## src/rtl/spi_sched.sv

```systemverilog
// Sequencer/arbiter sharing one SPI master between host write, host read and a periodic poll read.
// Latency: request -> strobe 1 cycle, completion -> ack 1 cycle; requests are held until acked, one command in flight.
module spi_sched #(
    parameter int DW          = 20,
    parameter int POLL_PERIOD = 100000,
    parameter int TIMEOUT     = 65535
) (
    input  logic          clk,
    input  logic          rst,
    input  logic          wr_req,
    input  logic [DW-1:0] wr_data,
    output logic          wr_ack,
    input  logic          rd_req,
    output logic          rd_ack,
    output logic [DW-1:0] rd_data,
    input  logic          poll_en,
    output logic          sample_valid,
    output logic          spi_we,
    output logic          spi_rd,
    output logic [DW-1:0] spi_data,
    input  logic          spi_insert,
    input  logic          spi_read_end,
    input  logic [DW-1:0] spi_rx,
    output logic          busy,
    input  logic          clr_err,
    output logic          timeout_err
);

    localparam int PCW = (POLL_PERIOD > 1) ? $clog2(POLL_PERIOD) : 1;
    localparam int TCW = (TIMEOUT > 1) ? $clog2(TIMEOUT + 1) : 1;

    typedef enum logic [2:0] {
        S_IDLE, S_WR_ISSUE, S_WR_WAIT, S_RD_ISSUE, S_RD_WAIT, S_DONE
    } state_t;

    state_t          r_state;
    logic [PCW-1:0]  r_poll_cnt;
    logic            r_poll_pending;
    logic [TCW-1:0]  r_to_cnt;
    logic            r_last_rd;
    logic            r_srv_rd;
    logic            r_srv_poll;
    logic            r_wr_ack;
    logic            r_rd_ack;
    logic            r_sample_valid;
    logic            r_spi_we;
    logic            r_spi_rd;
    logic            r_busy;
    logic            r_timeout_err;
    logic [DW-1:0]   r_spi_data;
    logic [DW-1:0]   r_rd_data;

    logic w_rd_dem;
    logic w_wr_win;
    logic w_to_hit;
    logic w_poll_wrap;
    logic w_poll_held;
    logic w_poll_done;

    assign w_rd_dem    = rd_req | r_poll_pending;
    // Write wins when alone, or on contention when read was served last.
    assign w_wr_win    = wr_req & (~w_rd_dem | r_last_rd);
    assign w_to_hit    = (r_to_cnt == TCW'(TIMEOUT - 1));
    assign w_poll_wrap = (r_poll_cnt == PCW'(POLL_PERIOD - 1));
    assign w_poll_held = r_srv_poll & (r_state != S_IDLE);
    assign w_poll_done = r_srv_poll & (r_state == S_DONE);

    always_ff @(posedge clk or posedge rst) begin
        if (rst) begin
            r_state        <= S_IDLE;
            r_to_cnt       <= '0;
            r_last_rd      <= 1'b1;
            r_srv_rd       <= 1'b0;
            r_srv_poll     <= 1'b0;
            r_wr_ack       <= 1'b0;
            r_rd_ack       <= 1'b0;
            r_sample_valid <= 1'b0;
            r_spi_we       <= 1'b0;
            r_spi_rd       <= 1'b0;
            r_busy         <= 1'b0;
            r_timeout_err  <= 1'b0;
            r_spi_data     <= '0;
            r_rd_data      <= '0;
        end else begin
            r_spi_we       <= 1'b0;
            r_spi_rd       <= 1'b0;
            r_wr_ack       <= 1'b0;
            r_rd_ack       <= 1'b0;
            r_sample_valid <= 1'b0;
            if (clr_err) r_timeout_err <= 1'b0;
            case (r_state)
                S_IDLE: begin
                    if (w_wr_win) begin
                        r_spi_data <= wr_data;
                        r_last_rd  <= 1'b0;
                        r_spi_we   <= 1'b1;
                        r_busy     <= 1'b1;
                        r_state    <= S_WR_ISSUE;
                    end else if (w_rd_dem) begin
                        r_srv_rd   <= rd_req;
                        r_srv_poll <= r_poll_pending;
                        r_last_rd  <= 1'b1;
                        r_spi_rd   <= 1'b1;
                        r_busy     <= 1'b1;
                        r_state    <= S_RD_ISSUE;
                    end
                end
                S_WR_ISSUE: begin
                    r_to_cnt <= '0;
                    r_state  <= S_WR_WAIT;
                end
                S_RD_ISSUE: begin
                    r_to_cnt <= '0;
                    r_state  <= S_RD_WAIT;
                end
                S_WR_WAIT: begin
                    if (spi_insert || w_to_hit) begin
                        r_wr_ack <= 1'b1;
                        r_state  <= S_DONE;
                        if (!spi_insert) r_timeout_err <= 1'b1;
                    end else begin
                        r_to_cnt <= r_to_cnt + TCW'(1);
                    end
                end
                S_RD_WAIT: begin
                    if (spi_read_end) begin
                        r_rd_data      <= spi_rx;
                        r_rd_ack       <= r_srv_rd;
                        r_sample_valid <= r_srv_poll;
                        r_state        <= S_DONE;
                    end else if (w_to_hit) begin
                        // Requester still gets its ack so it can release; the sample is dropped.
                        r_rd_ack      <= r_srv_rd;
                        r_timeout_err <= 1'b1;
                        r_state       <= S_DONE;
                    end else begin
                        r_to_cnt <= r_to_cnt + TCW'(1);
                    end
                end
                S_DONE: begin
                    r_busy  <= 1'b0;
                    r_state <= S_IDLE;
                end
                default: r_state <= S_IDLE;
            endcase
        end
    end

    // A granted poll survives poll_en dropping; only DONE retires it.
    always_ff @(posedge clk or posedge rst) begin
        if (rst) begin
            r_poll_cnt     <= '0;
            r_poll_pending <= 1'b0;
        end else begin
            if (!poll_en)
                r_poll_cnt <= '0;
            else if (w_poll_wrap)
                r_poll_cnt <= '0;
            else
                r_poll_cnt <= r_poll_cnt + PCW'(1);

            if (w_poll_done || (!poll_en && !w_poll_held))
                r_poll_pending <= 1'b0;
            else if (poll_en && w_poll_wrap)
                r_poll_pending <= 1'b1;
        end
    end

    assign wr_ack       = r_wr_ack;
    assign rd_ack       = r_rd_ack;
    assign rd_data      = r_rd_data;
    assign sample_valid = r_sample_valid;
    assign spi_we       = r_spi_we;
    assign spi_rd       = r_spi_rd;
    assign spi_data     = r_spi_data;
    assign busy         = r_busy;
    assign timeout_err  = r_timeout_err;

endmodule
```

## config.mk

```make
export PLATFORM = asap7
export DESIGN_NAME = spi_sched
export DESIGN_NICKNAME = d
export VERILOG_FILES = /design/src/rtl/spi_sched.sv
export SDC_FILE = /design/constraint.sdc
export NUM_CORES = 1
export LEC_CHECK = 0
export ABC_AREA = 1
export ABC_CLOCK_PERIOD_IN_PS = 430
export BUFFER_PORTS_ARGS = -buffer_cell BUFx2_ASAP7_75t_R
export CAP_MARGIN = 10
export CELL_PAD_IN_SITES_DETAIL_PLACEMENT = 1
export CELL_PAD_IN_SITES_GLOBAL_PLACEMENT = 1
export CORE_UTILIZATION = 35
export CORNER = BC
export DETAILED_ROUTE_END_ITERATION = 16
export HOLD_SLACK_MARGIN = 5.0
export PLACE_DENSITY = 0.65
export SETUP_SLACK_MARGIN = 20.0
export SYNTH_ARGS = -nofsm -noshare
export SYNTH_HDL_FRONTEND = slang
export SYNTH_SLANG_ARGS = --single-unit
```

## constraint.sdc

```tcl
# times in ps, capacitances in fF
create_clock -name clk -period 430 [get_ports clk]
set_input_delay 21.5 -clock clk [delete_from_list [all_inputs] [get_ports clk]]
set_output_delay 21.5 -clock clk [all_outputs]
set_load 10 [all_outputs]
```

==> results of run 1 <==
## per-stage QoR
step	hold slack [ps]	cells	util, %	worst slack [ps]
floorplan	16.4	566	-	180
global placement	28.9	749	41.9	203
detailed placement	29.1	749	41.9	198
CTS	5.08	865	46.9	193
global route	5.12	867	47.0	179
finish	8.62	867	47.0	192
## worst max path at each step
| stage | startpoint | end | slack (ps) | cells past startpoint |
|---|---|---|---|---|
| floorplan | rst | r_last_rd | 180 | 1 |
| global placement | r_state[1] | r_to_cnt[0] | 203 | 7 |
| finish | r_state[2] | spi_data[12] | 192 | 7 |
| detailed placement | r_state[1] | r_to_cnt[1] | 198 | 7 |
| CTS | r_state[1] | r_to_cnt[6] | 193 | 7 |
| global route | r_state[2] | spi_data[16] | 179 | 7 |
## logic make-up after synthesis
family	count (synthesis)	synth area share, %
DFF	87	49.0
and+or+nand+nor	175	24.7
buffers and inverters	104	7.73
xor gates and xnor gates	11	2.62
other	1	0.0650
AOI/OAI and AO/OA	102	15.9
## state kept, by name (all words and copies together), names as in the netlist
signal          count
rd_data            20
spi_data           20
r_poll_cnt         17
r_to_cnt           16
r_state             3
busy                1
r_last_rd           1
r_poll_pending      1
r_srv_poll          1
r_srv_rd            1
rd_ack              1
sample_valid        1
spi_rd              1
spi_we              1
timeout_err         1
wr_ack              1
## worst register-to-register path, delay by kind of cell (launching register included)
kind,cells,stage delay [ps]
simple gates,3,82
buf+inv,3,73
flops,1,60
compound gates,1,14
## cell type report
| type | instances | share of cell area, % |
|---|---|---|
| multi-input combinational | 288 | 32.5 |
| clock buffer | 12 | 1.74 |
| sequential | 87 | 36.9 |
| clock inverter | 4 | 0.669 |
| timing repair buffer | 198 | 16.2 |
| tie | 87 | 4.26 |
| inverter | 89 | 4.44 |
| tap | 102 | 3.33 |
## synth_stat cells
cell         count
NOR2x2           7
INVx2            4
NOR3x1           1
AND3x1          36
AND4x1           2
OR2x2            1
TIEHIx1          1
NOR2x1          65
INVx1           85
OR3x1            1
AO21x1          49
OA211x2          1
NAND3x1          6
OA31x2           1
XOR2x2           9
OAI22x1          4
NOR3x2           1
OAI21x1         32
OA21x2           5
NAND2x1         36
DFFASRHQNx1     87
AOI211x1         1
BUFx4f           2
BUFx2           12
AND2x2          16
XNOR2x2          2
BUFx6f           1
NAND2x2          3
AOI21x1          9
## power breakdown
group          switching [uW]  internal [uW]  leakage (uW)  total, uW
clock network             114           99.1       0.00160        213
registers                56.4            365       0.00938        422
logic                     507            233        0.0288        740
## repair_timing
action / 4_1_cts / 5_1_grt
gates resized for setup: 0 / 0
setup endpoints to repair: 0 / 0
endpoints found under the hold margin: 54 / 2
hold buffers: 100 / 2
setup buffers: 0 / 0
## routing by layer
metal / wire (um) / part of all wire (%) / GRT usage [%] / vias up
M7: 0 / 0 / 0 / -
M6: 0 / 0 / 0 / 0
M5: 63 / 4.2 / 2.71 / 0
M4: 100 / 6.7 / 1.62 / 59
M3: 738 / 50 / 15.5 / 170
M2: 580 / 39 / 16.6 / 2814
M1: - / - / - / 1968
==> impl_metrics.py, run 1 <==
metrics = {
    "die": {
        "die_area_um2": 252,
        "die_w_um": 15.9,
        "start_util_pct": 35.4,
        "row_count": 51,
        "coreArea_um2": 190,
        "io_pins": 95,
        "dieHeight_um": 15.9,
    },
    "worst_setup_path": {
        "crit_family": "buffers and inverters",
        "worstPathCellList": "AND3x1 -> INVx1 -> NOR2x1 -> BUFx3 -> NOR2x1 -> AO21x1 -> BUFx2",
        "crit_slowest_cell": "DFFASRHQNx1",
        "crit_top_cell": "NOR2x1",
        "r2r_start": "r_state[2]",
        "cp-end-kind": "flip-flop",
        "cp.required_ps": 469,
        "worstReg2RegEnd": "spi_data[12]",
        "startpoint_type": "flip-flop",
        "critical_path_class": "reg2reg",
        "max_stage_delay_ps": 60,
        "rr_worst_depth": 7,
        "cp_max_fo": 33,
        "cp.arrival_ps": 277,
        "reg2reg_slack_ps": 192,
        "critPathBufInv": 3,
    },
    "final_layout": {
        "multi_input_area_um2": 29.1,
        "syn2layout_area_growth_pct": 32.9,
        "nFillCells": 1327,
        "final_common_cell": "BUFx2",
        "final_layout_size_suffix_gt1_share_pct": 34.6,
        "layout_common_cells": "BUFx2 (196), DFFASRHQNx1 (87), TIEHIx1 (87)",
        "regArea_um2": 33.0,
        "stdcell_area_um2": 89.4,
        "nets": 808,
        "diodes": 0,
    },
    "hold_path": {
        "hold_path.class": "in2reg",
        "min_path_cells": 4,
        "min_to": "spi_data[6]",
        "min_from": "wr_data[6]",
    },
    "drt": {
        "drt_iter0_markers": 104,
        "wl_per_cell_um": 1.71,
        "ant_nets": 0,
        "vias": 5011,
        "drc": 0,
        "routed_via_density": 5.78,
        "dr.pass1.iters": 3,
        "wl_mm": 1.48,
    },
    "clock_network": {
        "htree_levels": 3,
        "numCtsBuffers": 9,
        "clock-sinks": 87,
        "clock_latency_ps": 50,
        "cts_buffer_depth": 2,
        "cts_tree": "built",
        "clkTransAtPathRegs_ps": 21,
        "cts_root_buf": "BUFx4",
    },
    "power_and_ir_drop": {
        "p_leak_uw": 0.0398,
        "ir_worst_vdd_uv": 3490,
        "powerDensity_nw_per_um2": 15400,
        "power_uw": 1370,
    },
    "timing": {
        "fin_crit_sh_pct": 55.4,
        "finalHoldViolCount": 0,
        "min_period_ps": 238,
        "final_max_slew_viol_count": 0,
        "finalSetupTns_ps": 0,
        "rsz0062_at_grt": "no",
        "fmax_mhz": 4200,
        "clock_skew_ps": 4.98,
        "setup_viol_count_final": 0,
        "relSlewSlack_pct": 46.1,
        "max_slew.worst_pin.slew_ps": 172,
    },
    "global_route": {
        "grt_pass1_wl_mm": 2.43,
        "grt_max_degree": 53,
        "grt_pass1_vias": 5136,
        "grt_usage_pct": 7.46,
        "grt_overflow": 0,
    },
    "logic_synthesis": {
        "netlist_instances": 480,
        "netlist_top_cells_area": "DFFASRHQNx1 (49%), NOR2x1 (8.4%), AO21x1 (6.4%)",
        "synth_seq_area_share_pct": 49.0,
        "avgSynthCellArea_um2": 0.140,
        "syn_area_um2": 67.3,
        "ys_ff_latch": 87,
        "yosysTopAreaCell": "DFFASRHQNx1",
        "synth_top_area_share_pct": 49.0,
        "ys_types": 29,
        "synth_warnings": 1,
    },
    "placement": {
        "dpl.hpwl_mm": 1.02,
        "placed_area_um2": 79.8,
        "port_buffers": 94,
        "gp_congestion": 0.541,
    },
    "flow_run": {
        "maxCapViolCount": 0,
    },
    "run_status": {
        "outcome": "finished, final reports clean",
    },
}
(Power assumes the default switching activity.)
==> inputs of run 2 (changes only) <==
ABC_AREA = 0   (was 1)
ABC_CLOCK_PERIOD_IN_PS = 220   (was 430)
clock period = 220 ps   (was 430 ps; I/O delays follow)
==> run 2 against run 1 <==
Effect of this change:
- the run now ends with setup timing unresolved
- register-to-register slack got worse by 200 ps
- largest cell class unchanged
- critical endpoint is now r_poll_cnt[16]
- critical path type unchanged
- routed wire length up 5.5%
- flip-flop and latch count unchanged
- via count up 4.4%
==> impl_metrics.py, run 2 <==
metrics = {
    "run_status": {
        "outcome": "finished, violations left",
        "violations": "setup timing",
    },
    "power_and_ir_drop": {
        "p_leak_uw": 0.0490,
        "powerDensity_nw_per_um2": 32200,
        "ir_worst_vdd_uv": 7150,
    },
    "worst_setup_path": {
        "cp.arrival_ps": 265,
        "cp.required_ps": 255,
        "cp_max_fo": 4,
        "crit_top_cell": "OR5x1",
        "startpoint_type": "flip-flop",
        "cp-end-kind": "flip-flop",
        "worstPathCellList": "OR5x2 -> OR3x2 -> OR5x1 -> OR5x1 -> OAI21x1 -> AND3x2",
        "max_stage_delay_ps": 45,
        "crit_slowest_cell": "DFFASRHQNx1",
        "critical_path_class": "reg2reg",
    },
    "timing": {
        "fin_crit_sh_pct": 105,
        "final_max_slew_viol_count": 0,
        "fin_ws_ps": -10.3,
        "rsz0062_at_grt": "yes",
        "finalHoldViolCount": 0,
        "min_period_ps": 230,
        "finalSetupTns_ps": -19.3,
        "relSlewSlack_pct": 58.4,
        "setup_viol_count_final": 3,
        "fmax_mhz": 4340,
        "clock_skew_ps": 3.29,
        "max_slew.worst_pin.slew_ps": 133,
    },
    "final_layout": {
        "multi_input_area_um2": 24.0,
        "diodes": 0,
        "layout_common_cells": "BUFx2 (211), DFFASRHQNx1 (87), TIEHIx1 (87)",
        "regArea_um2": 33.0,
        "nets": 826,
        "final_common_cell": "BUFx2",
        "final_layout_size_suffix_gt1_share_pct": 50.0,
        "syn2layout_area_growth_pct": 49.4,
        "post-route-util_pct": 53.4,
        "nFillCells": 1256,
    },
    "die": {
        "start_util_pct": 35.7,
        "die_w_um": 15.2,
        "dieHeight_um": 15.2,
        "io_pins": 95,
        "die_area_um2": 231,
        "coreArea_um2": 171,
        "row_count": 48,
    },
    "logic_synthesis": {
        "ys_top_cells_by_count": "DFFASRHQNx1 (87), INVx1 (73), OA21x2 (54)",
        "syn_area_um2": 61.0,
        "async_flop_share_pct": 100,
        "ys_types": 28,
        "synth.most_common_cell": "DFFASRHQNx1",
        "netlist_top_cells_area": "DFFASRHQNx1 (54%), OA21x2 (9.0%), INVx1 (5.2%)",
        "netlist_instances": 417,
        "synth_top_area_share_pct": 54.0,
        "synth_warnings": 1,
        "yosys_most_used_dff": "DFFASRHQNx1",
        "ys_ff_latch": 87,
        "synth_seq_area_share_pct": 54.0,
        "yosysTopAreaCell": "DFFASRHQNx1",
        "avgSynthCellArea_um2": 0.146,
    },
    "flow_run": {
        "maxCapViolCount": 0,
    },
    "global_route": {
        "grt_pass1_wl_mm": 2.53,
        "grt_overflow": 0,
        "grt_max_degree": 38,
        "grt_pass1_vias": 5208,
        "grt_usage_pct": 8.48,
    },
    "placement": {
        "dpl.hpwl_mm": 1.03,
        "port_buffers": 94,
        "gp_congestion": 0.548,
        "place_ws_ps": -6.62,
    },
    "clock_network": {
        "clock_latency_ps": 48,
        "cts_tree": "built",
        "htree_levels": 3,
        "cts_buffer_depth": 2,
        "clock-sinks": 87,
        "cts_root_buf": "BUFx4",
        "numCtsBuffers": 9,
        "clkTransAtPathRegs_ps": 22,
    },
    "drt": {
        "wl_mm": 1.56,
        "drc": 0,
        "wl_per_cell_um": 1.78,
        "drt_iter0_markers": 151,
        "routed_via_density": 5.96,
        "ant_nets": 0,
        "vias": 5233,
        "dr.pass1.iters": 4,
    },
    "hold_path": {
        "hold_path.class": "in2async",
    },
}
[run 2: cell types whose count changed after synthesis, sizes merged, moves of 6 or more]
cell	change
AND2	-8
AND3	-16
AO21	-14
INV	-16
NAND2	-27
NAND3	-6
NOR2	-68
OA21	+49
OAI21	-15
OR2	+12
OR3	+34
OR4	+11
OR5	+6
XOR2	-6
[run 2: cell families after synthesis]
| logic type | count (synthesis) | synth area share, % |
|---|---|---|
| AND/OR/NAND/NOR | 113 | 17.0 |
| buffers and inverters | 91 | 7.38 |
| AO/OA/AOI/OAI | 121 | 20.4 |
| flip-flops | 87 | 54.0 |
| XOR/XNOR | 4 | 1.07 |
| other | 1 | 0.0717 |
[run 2: cell type report]
class | instances | area share, %
Sequential cell | 87 | 36.2
Timing Repair Buffer | 281 | 24.6
Inverter | 73 | 3.52
Tap cell | 96 | 3.07
Multi-Input combinational cell | 239 | 26.3
Tie cell | 87 | 4.17
Clock inverter | 3 | 0.543
Clock buffer | 12 | 1.65
[run 2: report_power, final]
group | switching, uW | internal, uW
combinational | 1050 | 688
sequential | 65.9 | 747
clock | 210 | 179
total | 1330 | 1610
[run 2: metal layers]
metal,share of wire [%],global-route usage [%],wire length [um],vias to the layer above
M1,-,-,-,2029
M2,40,19.3,624,2936
M3,50,17.5,777,208
M4,6.8,1.86,106,60
M5,3.6,2.70,56,0
M6,0,0,0,0
M7,0,0,0,-
[run 2: timing repair]
item                                   4_1_cts  5_1_grt
pin swaps                                   19       12
gates resized for setup                     10        8
gates cloned                                 1        0
endpoints found under the hold margin       93        1
setup buffers                               16        6
hold buffers                               116        1
setup endpoints to repair                   39       40
[run 2: worst paths after layout]
check / start / depth (start not counted) / slack (ps) / end
worst min-delay path: rst / 4 / 7 / spi_data[13]
worst max register to register: r_poll_cnt[3] / 6 / -10 / r_poll_cnt[16]
worst min register to register: r_srv_rd / 2 / 47 / rd_ack
min in group clk: wr_req / 5 / 9 / spi_rd
worst max-delay path: r_poll_cnt[3] / 6 / -10 / r_poll_cnt[16]
max in group asynchronous: rst / 5 / 132 / timeout_err
[run 2: through the flow]
stage | total power, uW | hold slack (ps) | instance area [um^2] | instances
6_report | 2940 | 6.89 | 91.2 | 878
4_1_cts | 2930 | 6.12 | 90.3 | 871
3_3_place_gp | 2400 | 18.7 | 77.6 | 723
5_1_grt | 3030 | 6.94 | 91.2 | 878
3_5_place_dp | 2410 | 18.7 | 77.6 | 723
2_1_floorplan | 2100 | 6.55 | 65.1 | 503
[run 2: critical path: cells and delay by family, from the launching register on]
| family | cells | cell delay, ps |
|---|---|---|
| and+or+nand+nor | 5 | 159 |
| AOI/OAI and AO/OA | 1 | 12 |
| DFF | 1 | 45 |
==> inputs of run 3 (changes only) <==
CELL_PAD_IN_SITES_DETAIL_PLACEMENT = 0   (was 1)
==> run 3 against run 2 <==
Effect of this change:
- the flow still finishes with violations (setup timing)
- clock-buffer cell count is 2 higher
- clock power shrank 6.4%
- critical endpoint unchanged
- hold slack better by 0.25 ps
- sequential share of layout area increased by 0.43 points
- worst setup slack got worse by 1.3 ps
- largest power group unchanged
- highest routed layer unchanged
- die area unchanged
- via count increased by 1.1%
- clock skew fell by 0.056 ps
- combinational power is essentially flat
- routed wire length is 8.8% lower
- sequential power about the same
==> impl_metrics.py, run 3 (synthesis results as in run 2) <==
metrics = {
    "clock_network": {
        "clock-sinks": 87,
        "htree_levels": 3,
        "cts_tree": "built",
        "numCtsBuffers": 9,
        "cts_root_buf": "BUFx4",
        "clkTransAtPathRegs_ps": 20,
        "cts_buffer_depth": 2,
        "clock_latency_ps": 49,
    },
    "final_layout": {
        "post-route-util_pct": 52.8,
        "nets": 822,
        "nFillCells": 898,
        "layout_common_cells": "BUFx2 (213), DFFASRHQNx1 (87), TIEHIx1 (87)",
        "diodes": 0,
        "final_layout_size_suffix_gt1_share_pct": 49.7,
        "syn2layout_area_growth_pct": 47.7,
        "final_common_cell": "BUFx2",
    },
    "timing": {
        "max_slew.worst_pin.slew_ps": 131,
        "fmax_mhz": 4320,
        "min_period_ps": 232,
        "fin_ws_ps": -11.6,
        "final_max_slew_viol_count": 0,
        "setup_viol_count_final": 4,
        "finalHoldViolCount": 0,
        "fin_crit_sh_pct": 105,
        "rsz0062_at_grt": "yes",
        "relSlewSlack_pct": 58.9,
        "finalSetupTns_ps": -21.3,
        "clock_skew_ps": 3.23,
    },
    "flow_run": {
        "maxCapViolCount": 0,
    },
    "drt": {
        "wl_mm": 1.43,
        "drc": 0,
        "ant_nets": 0,
        "vias": 5289,
        "dr.pass1.iters": 4,
        "wl_per_cell_um": 1.63,
        "drt_iter0_markers": 155,
        "routed_via_density": 6.04,
    },
    "worst_setup_path": {
        "rr_worst_depth": 6,
        "cp_max_fo": 4,
        "cp.arrival_ps": 267,
        "startpoint_type": "flip-flop",
        "cp.required_ps": 255,
        "critical_path_class": "reg2reg",
        "r2r_start": "r_poll_cnt[0]",
        "reg2reg_slack_ps": -12,
        "worstReg2RegEnd": "r_poll_cnt[16]",
        "cp-end-kind": "flip-flop",
    },
    "placement": {
        "gp_congestion": 0.548,
        "dpl.hpwl_um": 961,
        "port_buffers": 94,
    },
    "die": {
        "die_area_um2": 231,
        "dieHeight_um": 15.2,
        "io_pins": 95,
        "row_count": 48,
        "start_util_pct": 35.7,
        "die_w_um": 15.2,
        "coreArea_um2": 171,
    },
    "power_and_ir_drop": {
        "powerDensity_nw_per_um2": 32000,
        "p_leak_uw": 0.0476,
        "power_uw": 2890,
        "ir_worst_vdd_uv": 7340,
    },
    "global_route": {
        "grt_max_degree": 38,
        "grt_overflow": 0,
        "grt_usage_pct": 7.73,
        "grt_pass1_vias": 5050,
        "grt_pass1_wl_mm": 2.33,
    },
    "hold_path": {
        "hold_path.class": "in2async",
    },
    "run_status": {
        "violations": "setup timing",
        "outcome": "finished, violations left",
    },
}
run 3: worst max path at each step:
| stage | from | to | slack [ps] | cells past startpoint |
|---|---|---|---|---|
| 2_1_floorplan | r_poll_cnt[0] | r_poll_cnt[16] | -28 | 6 |
| 3_3_place_gp | r_poll_cnt[0] | r_poll_cnt[16] | -4 | 6 |
| 3_5_place_dp | r_poll_cnt[0] | r_poll_cnt[16] | -6 | 6 |
| 4_1_cts | r_poll_cnt[0] | r_poll_cnt[16] | -10 | 6 |
| 5_1_grt | r_poll_cnt[0] | r_poll_cnt[16] | -17 | 6 |
| 6_report | r_poll_cnt[0] | r_poll_cnt[16] | -12 | 6 |
run 3: through the flow:
stage | worst slack (ps) | instance area (um^2) | cells | hold WS (ps)
CTS | -10.1 | 89.3 | 867 | 6.29
global route | -17.1 | 90.1 | 875 | 5.21
floorplan | -28.1 | 65.1 | 503 | 6.55
finish | -11.6 | 90.1 | 875 | 7.15
detailed placement | -6.26 | 77.6 | 723 | 19.1
global placement | -3.81 | 77.6 | 723 | 18.7
run 3: timing repair:
item | in CTS | in global routing
endpoints found under the setup margin | 38 | 40
resized for setup | 8 | 4
pin swaps | 12 | 10
hold endpoints to repair | 92 | 0
hold buffers | 116 | 0
gates cloned | 1 | 0
setup buffers | 11 | 8
run 3: critical path, stage by stage, from the launching register on:
cell	delay (ps)
DFFASRHQNx1	45
OR5x2	43
OR3x2	27
OR5x1	30
OR5x1	40
OAI21x1	12
AND3x2	21
run 3: power breakdown:
part,internal (uW),switching [uW]
combinational,677,1040
clock,161,203
sequential,747,64.2
run 3: cell type report:
| type | instances | area [um^2] | area share (%) |
|---|---|---|---|
| sequential | 87 | 33.0 | 36.6 |
| multi-input combinational | 239 | 24.0 | 26.6 |
| timing repair buffer | 277 | 21.7 | 24.1 |
| tie | 87 | 3.81 | 4.22 |
| inverter | 73 | 3.21 | 3.56 |
| tap | 96 | 2.80 | 3.11 |
| clock buffer | 14 | 1.49 | 1.65 |
| clock inverter | 2 | 0.175 | 0.194 |
run 3: metal layers:
layer / GRT usage (%) / up-vias / routed length, um
M1: - / 2021 / -
M2: 18.1 / 2952 / 580
M3: 14.9 / 248 / 679
M4: 1.92 / 68 / 108
M5: 3.13 / 0 / 59
M6: 0 / 0 / 0
M7: 0 / - / 0
